### src/rtl/alu_pkg.sv
`default_nettype none
// ============================================================================
//  Module      : alu_pkg
//  Description : Shared definitions for the sequential ALU: default datapath
//                width, opcode encodings, FSM state type and an opcode
//                classification helper.
//  Revision    : 1.0  initial release
// ============================================================================
package alu_pkg;

    localparam int WIDTH_DEFAULT = 18;

    localparam logic [3:0] OP_PASS = 4'd0;
    localparam logic [3:0] OP_ADD  = 4'd1;
    localparam logic [3:0] OP_SUB  = 4'd2;
    localparam logic [3:0] OP_AND  = 4'd3;
    localparam logic [3:0] OP_OR   = 4'd4;
    localparam logic [3:0] OP_XOR  = 4'd5;
    localparam logic [3:0] OP_NOT  = 4'd6;
    localparam logic [3:0] OP_SHL  = 4'd7;
    localparam logic [3:0] OP_SHR  = 4'd8;
    localparam logic [3:0] OP_MUL  = 4'd9;

    typedef enum logic [0:0] {
        IDLE = 1'b0,
        MUL  = 1'b1
    } state_e;

    // Opcodes PASS..SHR complete in a single clock.
    function automatic logic is_single_cycle_op(input logic [3:0] op);
        return (op <= OP_SHR);
    endfunction

endpackage
`default_nettype wire

### src/rtl/alu_seq_mul_shift_add.sv
`default_nettype none
// ============================================================================
//  Module      : mul_shift_add
//  Description : Iterative unsigned shift-add multiplier. The first partial
//                product is formed on the start edge, the remaining WIDTH-1
//                on the following edges; done pulses for one cycle with the
//                full 2*WIDTH product valid on product.
//  Ports       : clk, rst (async, active-low), start, a, b -> done, product
//  Revision    : 1.0  initial release
// ============================================================================
module mul_shift_add
    import alu_pkg::*;
#(
    parameter int WIDTH = WIDTH_DEFAULT
) (
    input  logic                 clk,
    input  logic                 rst,
    input  logic                 start,
    input  logic [WIDTH-1:0]     a,
    input  logic [WIDTH-1:0]     b,
    output logic                 done,
    output logic [2*WIDTH-1:0]   product
);

    localparam int CNT_W = $clog2(WIDTH + 1);

    logic [2*WIDTH-1:0] mcand_q, mcand_d;
    logic [2*WIDTH-1:0] acc_q,   acc_d;
    logic [WIDTH-1:0]   mplier_q, mplier_d;
    logic [CNT_W-1:0]   cnt_q,   cnt_d;
    logic               active_q, active_d;
    logic               done_q,  done_d;

    always_comb begin
        mcand_d  = mcand_q;
        acc_d    = acc_q;
        mplier_d = mplier_q;
        cnt_d    = cnt_q;
        active_d = active_q;
        done_d   = 1'b0;
        if (start) begin
            // Iteration 0 happens here so the product is ready exactly
            // WIDTH-1 edges later, letting the caller write on edge N+WIDTH.
            mcand_d  = {{WIDTH{1'b0}}, a} << 1;
            mplier_d = b >> 1;
            acc_d    = b[0] ? {{WIDTH{1'b0}}, a} : '0;
            cnt_d    = CNT_W'(WIDTH - 1);
            active_d = (WIDTH > 1);
            done_d   = (WIDTH == 1);
        end else if (active_q) begin
            if (mplier_q[0]) begin
                acc_d = acc_q + mcand_q;
            end
            mcand_d  = mcand_q << 1;
            mplier_d = mplier_q >> 1;
            cnt_d    = cnt_q - 1'b1;
            if (cnt_q == CNT_W'(1)) begin
                active_d = 1'b0;
                done_d   = 1'b1;
            end
        end
    end

    always_ff @(posedge clk or negedge rst) begin
        if (!rst) begin
            mcand_q  <= '0;
            acc_q    <= '0;
            mplier_q <= '0;
            cnt_q    <= '0;
            active_q <= 1'b0;
            done_q   <= 1'b0;
        end else begin
            mcand_q  <= mcand_d;
            acc_q    <= acc_d;
            mplier_q <= mplier_d;
            cnt_q    <= cnt_d;
            active_q <= active_d;
            done_q   <= done_d;
        end
    end

    assign done    = done_q;
    assign product = acc_q;

endmodule
`default_nettype wire

### src/rtl/alu_seq.sv
`default_nettype none
// ============================================================================
//  Module      : alu_seq
//  Description : Sequential ALU feeding the accumulator. Single-cycle ops
//                write result/flags and pulse wr_ac one cycle after accept;
//                MUL runs on the iterative multiplier with busy asserted.
//  Ports       : clk, rst (async, active-low), start, op[3:0], a, b
//                -> result, wr_ac, busy, flag_z, flag_n, flag_c, err
//  Revision    : 1.0  initial release
// ============================================================================
module alu_seq
    import alu_pkg::*;
#(
    parameter int WIDTH = WIDTH_DEFAULT
) (
    input  logic             clk,
    input  logic             rst,
    input  logic             start,
    input  logic [3:0]       op,
    input  logic [WIDTH-1:0] a,
    input  logic [WIDTH-1:0] b,
    output logic [WIDTH-1:0] result,
    output logic             wr_ac,
    output logic             busy,
    output logic             flag_z,
    output logic             flag_n,
    output logic             flag_c,
    output logic             err
);

    state_e             state_q, state_d;
    logic [WIDTH-1:0]   result_q, result_d;
    logic               z_q, z_d;
    logic               n_q, n_d;
    logic               c_q, c_d;
    logic               wr_ac_q, wr_ac_d;
    logic               err_q, err_d;
    logic               busy_q, busy_d;

    logic               mul_start;
    logic               mul_done;
    logic [2*WIDTH-1:0] mul_product;

    logic [WIDTH:0]     add_w;
    logic [WIDTH:0]     sub_w;
    logic [WIDTH-1:0]   alu_res;
    logic               alu_c;

    mul_shift_add #(
        .WIDTH   (WIDTH)
    ) u_mul (
        .clk     (clk),
        .rst     (rst),
        .start   (mul_start),
        .a       (a),
        .b       (b),
        .done    (mul_done),
        .product (mul_product)
    );

    // Single-cycle datapath; the extra top bit of sub_w is the borrow.
    always_comb begin
        add_w   = {1'b0, a} + {1'b0, b};
        sub_w   = {1'b0, a} - {1'b0, b};
        alu_res = '0;
        alu_c   = 1'b0;
        case (op)
            OP_PASS: alu_res = b;
            OP_ADD:  {alu_c, alu_res} = add_w;
            OP_SUB:  {alu_c, alu_res} = sub_w;
            OP_AND:  alu_res = a & b;
            OP_OR:   alu_res = a | b;
            OP_XOR:  alu_res = a ^ b;
            OP_NOT:  alu_res = ~a;
            OP_SHL:  begin
                alu_res = {a[WIDTH-2:0], 1'b0};
                alu_c   = a[WIDTH-1];
            end
            OP_SHR:  begin
                alu_res = {1'b0, a[WIDTH-1:1]};
                alu_c   = a[0];
            end
            default: begin
                alu_res = '0;
                alu_c   = 1'b0;
            end
        endcase
    end

    always_comb begin
        state_d   = state_q;
        result_d  = result_q;
        z_d       = z_q;
        n_d       = n_q;
        c_d       = c_q;
        wr_ac_d   = 1'b0;
        err_d     = 1'b0;
        busy_d    = busy_q;
        mul_start = 1'b0;
        case (state_q)
            IDLE: begin
                if (start) begin
                    if (op == OP_MUL) begin
                        mul_start = 1'b1;
                        busy_d    = 1'b1;
                        state_d   = MUL;
                    end else if (is_single_cycle_op(op)) begin
                        result_d = alu_res;
                        c_d      = alu_c;
                        z_d      = (alu_res == '0);
                        n_d      = alu_res[WIDTH-1];
                        wr_ac_d  = 1'b1;
                    end else begin
                        // Illegal opcode: only err moves, visible state holds.
                        err_d = 1'b1;
                    end
                end
            end
            MUL: begin
                // start is not looked at here, so requests while busy drop.
                if (mul_done) begin
                    result_d = mul_product[WIDTH-1:0];
                    c_d      = |mul_product[2*WIDTH-1:WIDTH];
                    z_d      = (mul_product[WIDTH-1:0] == '0);
                    n_d      = mul_product[WIDTH-1];
                    wr_ac_d  = 1'b1;
                    busy_d   = 1'b0;
                    state_d  = IDLE;
                end
            end
            default: begin
                state_d = IDLE;
                busy_d  = 1'b0;
            end
        endcase
    end

    always_ff @(posedge clk or negedge rst) begin
        if (!rst) begin
            state_q  <= IDLE;
            result_q <= '0;
            z_q      <= 1'b0;
            n_q      <= 1'b0;
            c_q      <= 1'b0;
            wr_ac_q  <= 1'b0;
            err_q    <= 1'b0;
            busy_q   <= 1'b0;
        end else begin
            state_q  <= state_d;
            result_q <= result_d;
            z_q      <= z_d;
            n_q      <= n_d;
            c_q      <= c_d;
            wr_ac_q  <= wr_ac_d;
            err_q    <= err_d;
            busy_q   <= busy_d;
        end
    end

    assign result = result_q;
    assign flag_z = z_q;
    assign flag_n = n_q;
    assign flag_c = c_q;
    assign wr_ac  = wr_ac_q;
    assign err    = err_q;
    assign busy   = busy_q;

endmodule
`default_nettype wire
### config.mk
export PLATFORM = asap7
export DESIGN_NAME = alu_seq
export DESIGN_NICKNAME = d
export VERILOG_FILES = /design/src/rtl/alu_pkg.sv /design/src/rtl/alu_seq_mul_shift_add.sv /design/src/rtl/alu_seq.sv
export SDC_FILE = /design/constraint.sdc
export NUM_CORES = 1
export LEC_CHECK = 0
export ABC_AREA = 1
export CORE_AREA = 1 1 22.9 23.1
export CORNER = BC
export DETAILED_ROUTE_END_ITERATION = 16
export DIE_AREA = 0 0 23.9 24.1
export DONT_BUFFER_PORTS = 1
export GPL_TIMING_DRIVEN = 0
export PLACE_DENSITY_LB_ADDON = 0.1
export RECOVER_POWER = 100
export SLEW_MARGIN = 20
export SYNTH_ARGS = -nofsm -noshare
export SYNTH_HDL_FRONTEND = slang
export SYNTH_SLANG_ARGS = --single-unit
### constraint.sdc
# times in ps, capacitances in fF
create_clock -name clk -period 515 [get_ports clk]
set_input_delay 25.75 -clock clk [delete_from_list [all_inputs] [get_ports clk]]
set_output_delay 25.75 -clock clk [all_outputs]
set_load 5 [all_outputs]
---- After elaboration in Yosys (flattened, before gate mapping) ----
Index checks and enable logic that the tools add are counted.
storage, ports and cells
  register bits ........................... 122
  output and inout port bits .............. 24
  input port bits ......................... 43
  logic and storage cells ................. 104
cells by class
  eq/ne operators ......................... 15
  bitwise logic cells ..................... 5
  $lt $le $gt $ge ......................... 1
  muxes and demuxes ....................... 56
  reductions and logical operators ........ 9
  add/subtract/negate cells ............... 4
operators by type and width
  kind                   number
  $mux W36               5
  $pmux W18 S9           1
  $mux W18               7
  $add A36 B36 Y36       1
  $logic_not A18 Y1      2
  $pmux W18 S2           1
  $mux W1                33
  $add A18 B18 Y19       1
  $sub A18 B18 Y19       1
  $and A18 B18 Y18       1
  $not A18 Y18           1
  $or A18 B18 Y18        1
  $reduce_or A18 Y1      1
  $xor A18 B18 Y18       1
  $eq A4 B3 Y1 const B   4
  $pmux W1 S2            6
  $mux W5                2
  $eq A4 B2 Y1 const B   2
  $eq A4 B4 Y1 const B   2
  $ne A2 B2 Y1 const B   4
  $eq A5 B1 Y1 const B   1
  $sub A5 B1 Y5 const B  1
  $eq A4 B1 Y1 const B   1
  $le A4 B4 Y1 const B   1
  other kinds (8)        9

---- Longest topological paths before layout ----
Gate-level depths: netlist of run 1.
  depth after elaboration ................. 7
  mapped depth ............................ 17
  mapped depth without buffers ............ 16

---- Modules after synthesis ----
Synthesis of run 1 repeated with hierarchy kept, for this count alone.
unflattened totals
  cells, all modules ...................... 1,594
  area total of the unflattened synthesis .. 186.260 um^2
modules (own cells, without submodules)
  module         instances  cells an instance  sequential area each (um^2)  area each (um^2)
  mul_shift_add  1          818                36.013                       103.693
  alu_seq        1          776                9.098                        82.567

---- Worst setup path before layout of run 1 ----
OpenSTA, ideal clock, no wires.
  path type ............................... input to register
  start point ............................. input port a[0]
  end point ............................... register z_q, in the netlist flag_z
  setup slack ............................. 233.5 ps
  arrival ................................. 275.6 ps
  setup time .............................. 5.9 ps
  stages on the path ...................... 16
  cells stage by stage .................... BUFx2 > NAND2x1 > INVx1 > FAx1 > INVx1 > NAND2x1 > AOI21x1 > AOI21x1 > XOR2x1 > NAND2x1 > NAND2x2 > NOR2x1 > NAND3x1 > NOR2x1 > NAND2x1 > AOI21x1
on the way
  cells in the longest elaborated chain, start to end .. 7
  elaborated cells on any way between the ends .. 12
  classes of those cells .................. 2 x add/sub; 5 x mux; 4 x bitwise; 1 x reduce/logical
ends and longest elaborated chain
  item                                            RTL line        source
  from (decl)                                     alu_seq.sv:20   input logic [WIDTH-1:0] a,
  $sub A18 B18 Y19, or another cell as far along  alu_seq.sv:64   sub_w = {1'b0, a} - {1'b0, b};
  $pmux W18 S9 *                                  alu_seq.sv:67   case (op)
  $logic_not A18 Y1 *                             alu_seq.sv:110  z_d = (alu_res == '0);
  $mux W1 *                                       alu_seq.sv:107  end else if (is_single_cycle_op(op)) begin
  $mux W1 *                                       alu_seq.sv:103  if (op == OP_MUL) begin
  $mux W1 *                                       alu_seq.sv:102  if (start) begin
  $pmux W1 S2 *                                   alu_seq.sv:100  case (state_q)
  to (signal assigned)                            alu_seq.sv:151  z_q <= z_d;
  to (decl)                                       alu_seq.sv:33   logic z_q, z_d;
Every way passes the cells marked *; elsewhere a longest branch is shown, timed or not. The select of a mux whose other input is x is not followed.
A chain may end at the register's enable or synchronous reset.

---- Worst setup path in the final report of run 1 ----
  start point ............................. register state_q
  end point ............................... register u_mul.acc_q[15], in the netlist u_mul.product[15]
on the way
  cells in the longest elaborated chain, start to end .. 3
  elaborated cells on any way between the ends .. 5
  classes of those cells .................. 2 x mux; 3 x reduce/logical
ends and longest elaborated chain
  item                          RTL line                     source
  from (decl)                   alu_seq.sv:31                state_e state_q, state_d;
  from (signal assigned)        alu_seq.sv:149               state_q <= state_d;
  $mux W1 *                     alu_seq.sv:100
  $reduce_bool A2 Y1 (no line)  n/a
  $reduce_and A2 Y1 (no line)   n/a
  to (signal assigned)          alu_seq_mul_shift_add.sv:67  acc_q <= '0;
  to (signal assigned)          alu_seq_mul_shift_add.sv:74  acc_q <= acc_d;
  to (decl)                     alu_seq_mul_shift_add.sv:28  logic [2*WIDTH-1:0] acc_q, acc_d;
Every way passes the cells marked *; elsewhere a longest branch is shown, timed or not.

==> metrics.txt, run 1 <==
Critical Path Source Type flop; clock transition at the register clock pins on the worst setup and hold paths after CTS 12 ps; launching point of the worst reg2reg path state_q$_DFF_PN0_; Crit Path Category flop to flop; number of input and output port buffers inserted 0; sequential element share of the synthesized area 0.251; PwrDens 13000 nW/um^2; worst-case clock skew 10.2 ps; maximum count of clock buffers along a single path 2; wire length per cell after detailed routing 2.76 um; peak fanout along the critical path 10; CTS Buf Count 17; total setup buffers inserted after CTS 0; number of placement rows 81; total number of vias 14200; number of buffers inserted for hold repair after clock tree synthesis 42; Antenna Diode Count 0; async set or reset register ratio after synthesis 1.00; Design Power 2.61 mW; Synth Cell Area 179 um^2; maximum number of pins on one net before global-route repair roughly 100; reg-to-reg setup timing slack 170 ps; Worst Hold Class primary input to flop; Worst Hold Depth 3; per-cell via count in the routed design about 7.6; drt total wl between 5 and 6 mm; placer congestion estimate just over 0.6; cell type with the largest total area after synthesis DFFASRHQNx1; Multi-input gate area approximately 120 um^2; grt ovf 0; leak pwr 113 nW; net total in the final layout between 1500 and 2000; area of all placed cells without fillers 200 um^2; CTS sink count ~120; CTS tree done; count of yosys warnings during synthesis 1; worst supply voltage drop on vdd about 6.4 mV; Final Hold Vio Count 0; aggregate negative setup slack 0 ps; GRT Max-Usage Layer M2; number of violations reported at the end of detailed-routing iteration 0 305; antenna-violating nets left 0; overall global routing resource usage 0.108; prevailing post-synth register cell DFFASRHQNx1; pre-CTS worst setup slack approximately 180 ps; FF/Latch Area 45.1 um^2; final count of pins violating max slew 0; M4 layer usage reported by global route 0.0330; number of standard cells after synthesis 1495; synthesized flop and latch total 119; min Tclk post-route 345 ps; number of fill cells in the layout 2608; Synth Area per Inst 0.120 um^2; Std-Cell Core Area 478 um^2; via count of the first global-routing pass 12500; Crit Reg-Reg Endpoint u_mul.product[15]$_DFFE_PN0P_; result of the run complete, no violations; total setup violations reported at the end of the flow 0; half-perimeter wire length after placement between 4 and 5 mm; Max Clock Freq 2900 MHz; largest cells by area after synthesis DFFASRHQNx1 25%, NAND2x1 7.7%, OAI21x1 7.2%; arrival time of the worst setup path 388 ps; clock insertion delay at the later pin of the skew report 65 ps; CTS HTree Levels 4; endpoint required time on the critical path 558 ps; die width 23.9 um; unrepaired setup endpoints after global routing false; number of top-level design ports 67; Slew headroom 0.00771; Pre-Repair DR Iteration Count 4; clk root buf BUFx8; fraction of layout instances using a drive strength above 1 0.229; post-synth top area share 0.251; post-detailed-placement cell area 189 um^2; M3 global-route usage 0.196; worst-case hold path end point u_mul.mcand_q[2]$_DFFE_PN0P_; signed area change from the synthesized netlist to the final layout 11.6%; startpoint of the worst hold path a[1]; Max Cap Violations 0; starting density of the core 0.375; final worst slack 170 ps; Synth cell types 44; die area 576 um^2; kind of end point of the critical path flop; core occupancy in the finished layout 0.418; transition time at the pin with the least slew margin 318 ps; share of the clock period used by the worst path 0.670; M2 usage in global routing 0.281; chip height 24.1 um; depth of the most critical reg-to-reg path 10; post-route DRC violation count 0; wire length of the first global-routing pass 7.48 mm
==> where the power goes <==
part           total, mW  leakage, nW  switching, mW  internal [mW]
clock              0.572         7.24          0.187          0.385
combinational       1.40         93.3          0.807          0.594
sequential         0.633         12.9          0.141          0.492
==> area by class of cell <==
type,instances,area share
Clock inverter,7,0.00321
Multi-Input combinational cell,1051,0.581
Clock buffer,25,0.0339
Sequential cell,119,0.225
Timing Repair Buffer,49,0.0178
Tie cell,119,0.0260
Tap cell,162,0.0236
Inverter,252,0.0567
Buffer,72,0.0318
==> cells in the mapped netlist, types with 4 or more instances <==
| cell | instances |
|---|---|
| AND4x1 | 9 |
| OAI21x1 | 111 |
| OR4x1 | 5 |
| NAND2x1 | 157 |
| OA22x2 | 5 |
| DFFASRHQNx1 | 119 |
| AOI22x1 | 21 |
| BUFx2 | 39 |
| AND2x2 | 58 |
| BUFx6f | 10 |
| NOR2x2 | 12 |
| AND3x1 | 41 |
| INVx2 | 13 |
| NOR3x1 | 6 |
| AOI21x1 | 104 |
| NAND2x2 | 12 |
| MAJx2 | 14 |
| AO221x1 | 31 |
| AO32x1 | 20 |
| NOR2x1 | 145 |
| AO22x1 | 32 |
| XNOR2x2 | 25 |
| AO21x1 | 97 |
| AOI221x1 | 4 |
| OAI22x1 | 14 |
| OA21x2 | 25 |
| OR2x2 | 7 |
| XOR2x2 | 57 |
| NAND3x1 | 19 |
| BUFx3 | 18 |
| AOI211x1 | 4 |
| BUFx4f | 5 |
| AND5x1 | 5 |
| INVx1 | 234 |
==> worst max-delay path by stage <==
stage	startpoint	end	cells after the start
final	state_q$_DFF_PN0_	u_mul.product[15]$_DFFE_PN0P_	10
after global placement	a[0]	flag_z$_DFFE_PN0P_	16
after detailed placement	a[0]	flag_z$_DFFE_PN0P_	16
after global routing	state_q$_DFF_PN0_	u_mul.product[15]$_DFFE_PN0P_	10
after CTS	state_q$_DFF_PN0_	u_mul.product[15]$_DFFE_PN0P_	10
after floorplan	a[0]	flag_z$_DFFE_PN0P_	16
==> flip-flops by register name (all words and copies together), names as in the netlist, 5 cells and up <==
signal          flops
result             17
u_mul.cnt_q         5
u_mul.mcand_q      35
u_mul.mplier_q     17
u_mul.product      36
==> critical path: stages, from the launching register on <==
cell	delay (ps)
DFFASRHQNx1	38
BUFx2	26
AND2x2	24
AND3x1	18
BUFx2	29
NOR2x1	36
AO21x1	23
BUFx2	23
INVx1	32
BUFx2	36
OA22x2	23
==> kinds of logic (layout without fill, tap and decap cells) <==
kind of cell / count (synthesis) / after routing / share of synthesized area
and+or+nand+nor: 481 / 481 / 0.255
AOI/OAI and AO/OA: 470 / 470 / 0.305
buffers and inverters: 324 / 405 / 0.0995
DFF: 119 / 119 / 0.251
xor gates and xnor gates: 83 / 83 / 0.0743
adders and majority gates: 17 / 17 / 0.0137
other: 1 / 119 / 0.000244
==> cells in the final DEF, fill, tap and decap left out, types with 6 or more instances in the layout <==
cell	count
BUFx3	12
AND3x1	41
INVx1	236
NAND2x2	12
DFFASRHQNx1	119
AOI22x1	21
AND2x2	58
BUFx2	96
AO221x1	31
OR2x2	7
BUFx16f	16
TIEHIx1	119
INVx2	11
OA21x2	25
OAI22x1	14
NOR2x2	12
NAND3x1	19
INVx4	7
OAI21x1	111
NOR3x1	6
NOR2x1	145
MAJx2	14
XNOR2x2	25
AND4x1	9
XOR2x2	57
BUFx6f	10
AO21x1	97
AOI21x1	104
AO32x1	20
NAND2x1	157
AO22x1	32
==> stage by stage <==
step | std cells | hold slack [ps]
after global routing | 1856 | 0.955
after CTS | 1849 | 0.229
final | 1856 | 1.56
after floorplan | 1613 | 8.85
after global placement | 1775 | 16.9
after detailed placement | 1775 | 16.8
==> layer usage <==
| metal | routed length [um] | vias up | share of wire |
|---|---|---|---|
| M7 | 1 | - | 0.00020 |
| M6 | 2 | 2 | 0.00039 |
| M5 | 74 | 4 | 0.014 |
| M4 | 480 | 64 | 0.094 |
| M3 | 2310 | 795 | 0.45 |
| M2 | 2260 | 8111 | 0.44 |
| M1 | - | 5204 | - |
No activity file was read; power rests on OpenSTA's default activity.
==> run 2, diff against run 1 <==
ABC_AREA = 0   (was 1)
CORE_AREA = 1 1 22.2 22.4   (was 1 1 22.9 23.1)
DIE_AREA = 0 0 23.2 23.4   (was 0 0 23.9 24.1)
clock period = 300 ps   (was 515 ps; I/O delays follow)
==> metrics.txt, run 2 <==
half-perimeter wire length after placement 3.71 mm; top library cells by usage in the layout, fill and taps aside 228 x BUFx2, 127 x AO21x1, 126 x INVx1; number of top-level design ports 67; CTS sink count 119; leak pwr 119 nW; part of the power in combinational logic 0.685; maximum count of clock buffers along a single path 2; signed area change from the synthesized netlist to the final layout 16.3%; final count of pins violating max slew 56; endpoint required time on the critical path 350 ps; Synth Area per Inst 0.125 um^2; post-route DRC violation count 0; die area 543 um^2; Synth cell types 45; launching point of the worst reg2reg path u_mul.product[1]$_DFFE_PN0P_; Slew headroom -0.104; clk root buf BUFx4; Compound-Gate Fraction of Synth Area 0.284; min Tclk post-route ~330 ps; commonest cells in the synthesized netlist 128 x AO21x1, 128 x INVx1, 119 x DFFASRHQNx1; total setup violations reported at the end of the flow 9; Max Cap Violations 0; CTS Buf Count 17; count of yosys warnings during synthesis 1; arrival time of the worst setup path ~380 ps; PwrDens 32100 nW/um^2; worst supply voltage drop on vdd ~13 mV; drt total wl around 5.2 mm; overall global routing resource usage 0.113; post-synth top area share 0.268; starting density of the core 0.378; net total in the final layout 1678; chip height about 23 um; most frequent standard cell in the layout excluding fill and tap cells BUFx2; share of the clock period used by the worst path 1.09; fraction of layout instances using a drive strength above 1 0.467; largest cells by area after synthesis DFFASRHQNx1 27%, AO21x1 6.6%, XOR2x2 6.0%; number of input and output port buffers inserted 0; peak fanout along the critical path 4; post-synthesis xor/xnor area fraction 0.101; simple logic cell fraction of the synthesized area 0.205; startpoint of the worst hold path a[7]; result of the run finished, violations left; Max Clock Freq 3070 MHz; transition time at the pin with the least slew margin about 350 ps; per-cell via count in the routed design slightly below 8; number of standard cells after synthesis 1343; wire length of the first global-routing pass 7.44 mm; unrepaired setup endpoints after global routing true; maximum number of pins on one net before global-route repair 90; Std-Cell Core Area 446 um^2; total number of vias 14300; clock transition at the register clock pins on the worst setup and hold paths after CTS 11 ps; internal power approximately 3.8 mW; Worst Hold Depth 4; area of all placed cells without fillers 196 um^2; wire length per cell after detailed routing between 2 and 3 um; via count of the first global-routing pass 12400; CTS tree done; number of violations reported at the end of detailed-routing iteration 0 around 340; CTS HTree Levels 4; die width 23.2 um; Antenna Diode Count 0; cell type with the largest total area after synthesis DFFASRHQNx1; prevailing post-synth register cell DFFASRHQNx1; largest family of logic cells by synthesized area compound AO/OA/AOI/OAI gates; Critical Path Source Type flop; antenna-violating nets left 0; Crit Path Category flop to flop; sequential share of power 0.197; fraction of power spent switching nets 0.390; core occupancy in the finished layout 0.439; crit path launch u_mul.product[1]$_DFFE_PN0P_; Pre-Repair DR Iteration Count 4; placer congestion estimate 0.579; pre-CTS worst setup slack -44.1 ps; kind of end point of the critical path flop; Final Hold Vio Count 0; grt ovf 0; Worst Hold Class primary input to flop; failing checks slew limit, setup timing; Synth Cell Area 168 um^2; number of placement rows 78; worst-case clock skew around 4.4 ps; arithmetic-cell share of the synthesized area counting full adders, half adders and majority gates 0.0543; post-detailed-placement cell area 178 um^2; final worst slack -25.8 ps; Clock power frac 0.118; async set or reset register ratio after synthesis 1.00; sequential element share of the synthesized area 0.268; depth of the most critical reg-to-reg path 14; max FFs per register 36; sw power 2.45 mW; clock insertion delay at the later pin of the skew report 66 ps; synthesized flop and latch total 119; aggregate negative setup slack -94.9 ps
==> run 2: cell type report <==
type                    count  area [um^2]
plain buffers             120         9.39
clock buffers              27         5.10
clock inverters             4        0.321
fillers                  2534          250
inverters                 131         5.86
multi-input cells         972          109
flip-flops and latches    119         45.1
well taps                 156         4.55
tie cells                 119         5.21
repair buffers            152         11.6
==> run 2: metrics by stage <==
| stage | instances | power (mW) | hold slack (ps) |
|---|---|---|---|
| floorplan | 1461 | 4.83 | -1.90 |
| global placement | 1617 | 5.20 | 8.58 |
| detailed placement | 1617 | 5.21 | 8.57 |
| CTS | 1782 | 6.20 | 0.0697 |
| global route | 1800 | 6.49 | 0.00550 |
| finish | 1800 | 6.29 | 5.46 |
==> run 2: critical path, cell delays in order, from the launching register on <==
cell and delay (ps):
DFFASRHQNx1 44, OR2x2 22, INVx2 7, FAx1 17, MAJx2 25, MAJx2 22
OAI21x1 18, AO21x1 19, AND4x1 27, OA21x2 20, OA21x2 17, AO21x1 17
AND5x1 27, AO21x1 12, AO221x1 14
==> run 2: worst paths after layout <==
kind / slack (ps) / end
min in group asynchronous: 20 / u_mul.mcand_q[19]$_DFFE_PN0P_
min reg2reg: 39 / busy$_DFFE_PN0P_
max in group asynchronous: 157 / u_mul.product[14]$_DFFE_PN0P_
max: -26 / u_mul.product[35]$_DFFE_PN0P_
max reg2reg: -26 / u_mul.product[35]$_DFFE_PN0P_
min: 5 / u_mul.product[7]$_DFFE_PN0P_
==> run 2: kinds of logic after synthesis <==
kind of cell	count (synthesis)
and+or+nand+nor	378
other	1
buffers and inverters	251
adders and majority gates	68
xor gates and xnor gates	106
DFF	119
AOI/OAI and AO/OA	420
==> run 2: metal layers <==
| metal | wire length [um] | share of wire | global-route usage | up-vias |
|---|---|---|---|---|
| M7 | 0 | 0 | 0 | - |
| M5 | 95 | 0.018 | 0.0254 | 0 |
| M3 | 2660 | 0.52 | 0.239 | 701 |
| M4 | 364 | 0.070 | 0.0209 | 75 |
| M6 | 0 | 0 | 0 | 0 |
| M1 | - | - | - | 5154 |
| M2 | 2040 | 0.40 | 0.263 | 8338 |
==> run 2: what timing repair did <==
action / 4_1_cts / 5_1_grt
setup buffers: 19 / 18
hold buffers: 115 / 3
pin swaps: 14 / 28
endpoints found under the setup margin: 15 / 16
hold endpoints to repair: 178 / 3
==> run 2: power by group through the flow <==
stage	clock, mW	combinational (mW)	sequential (mW)
final	0.744	4.31	1.24
after global routing	0.778	4.46	1.26
after CTS	0.753	4.21	1.24
after detailed placement	0	3.95	1.26
after global placement	0	3.94	1.26
after floorplan	0	3.60	1.22
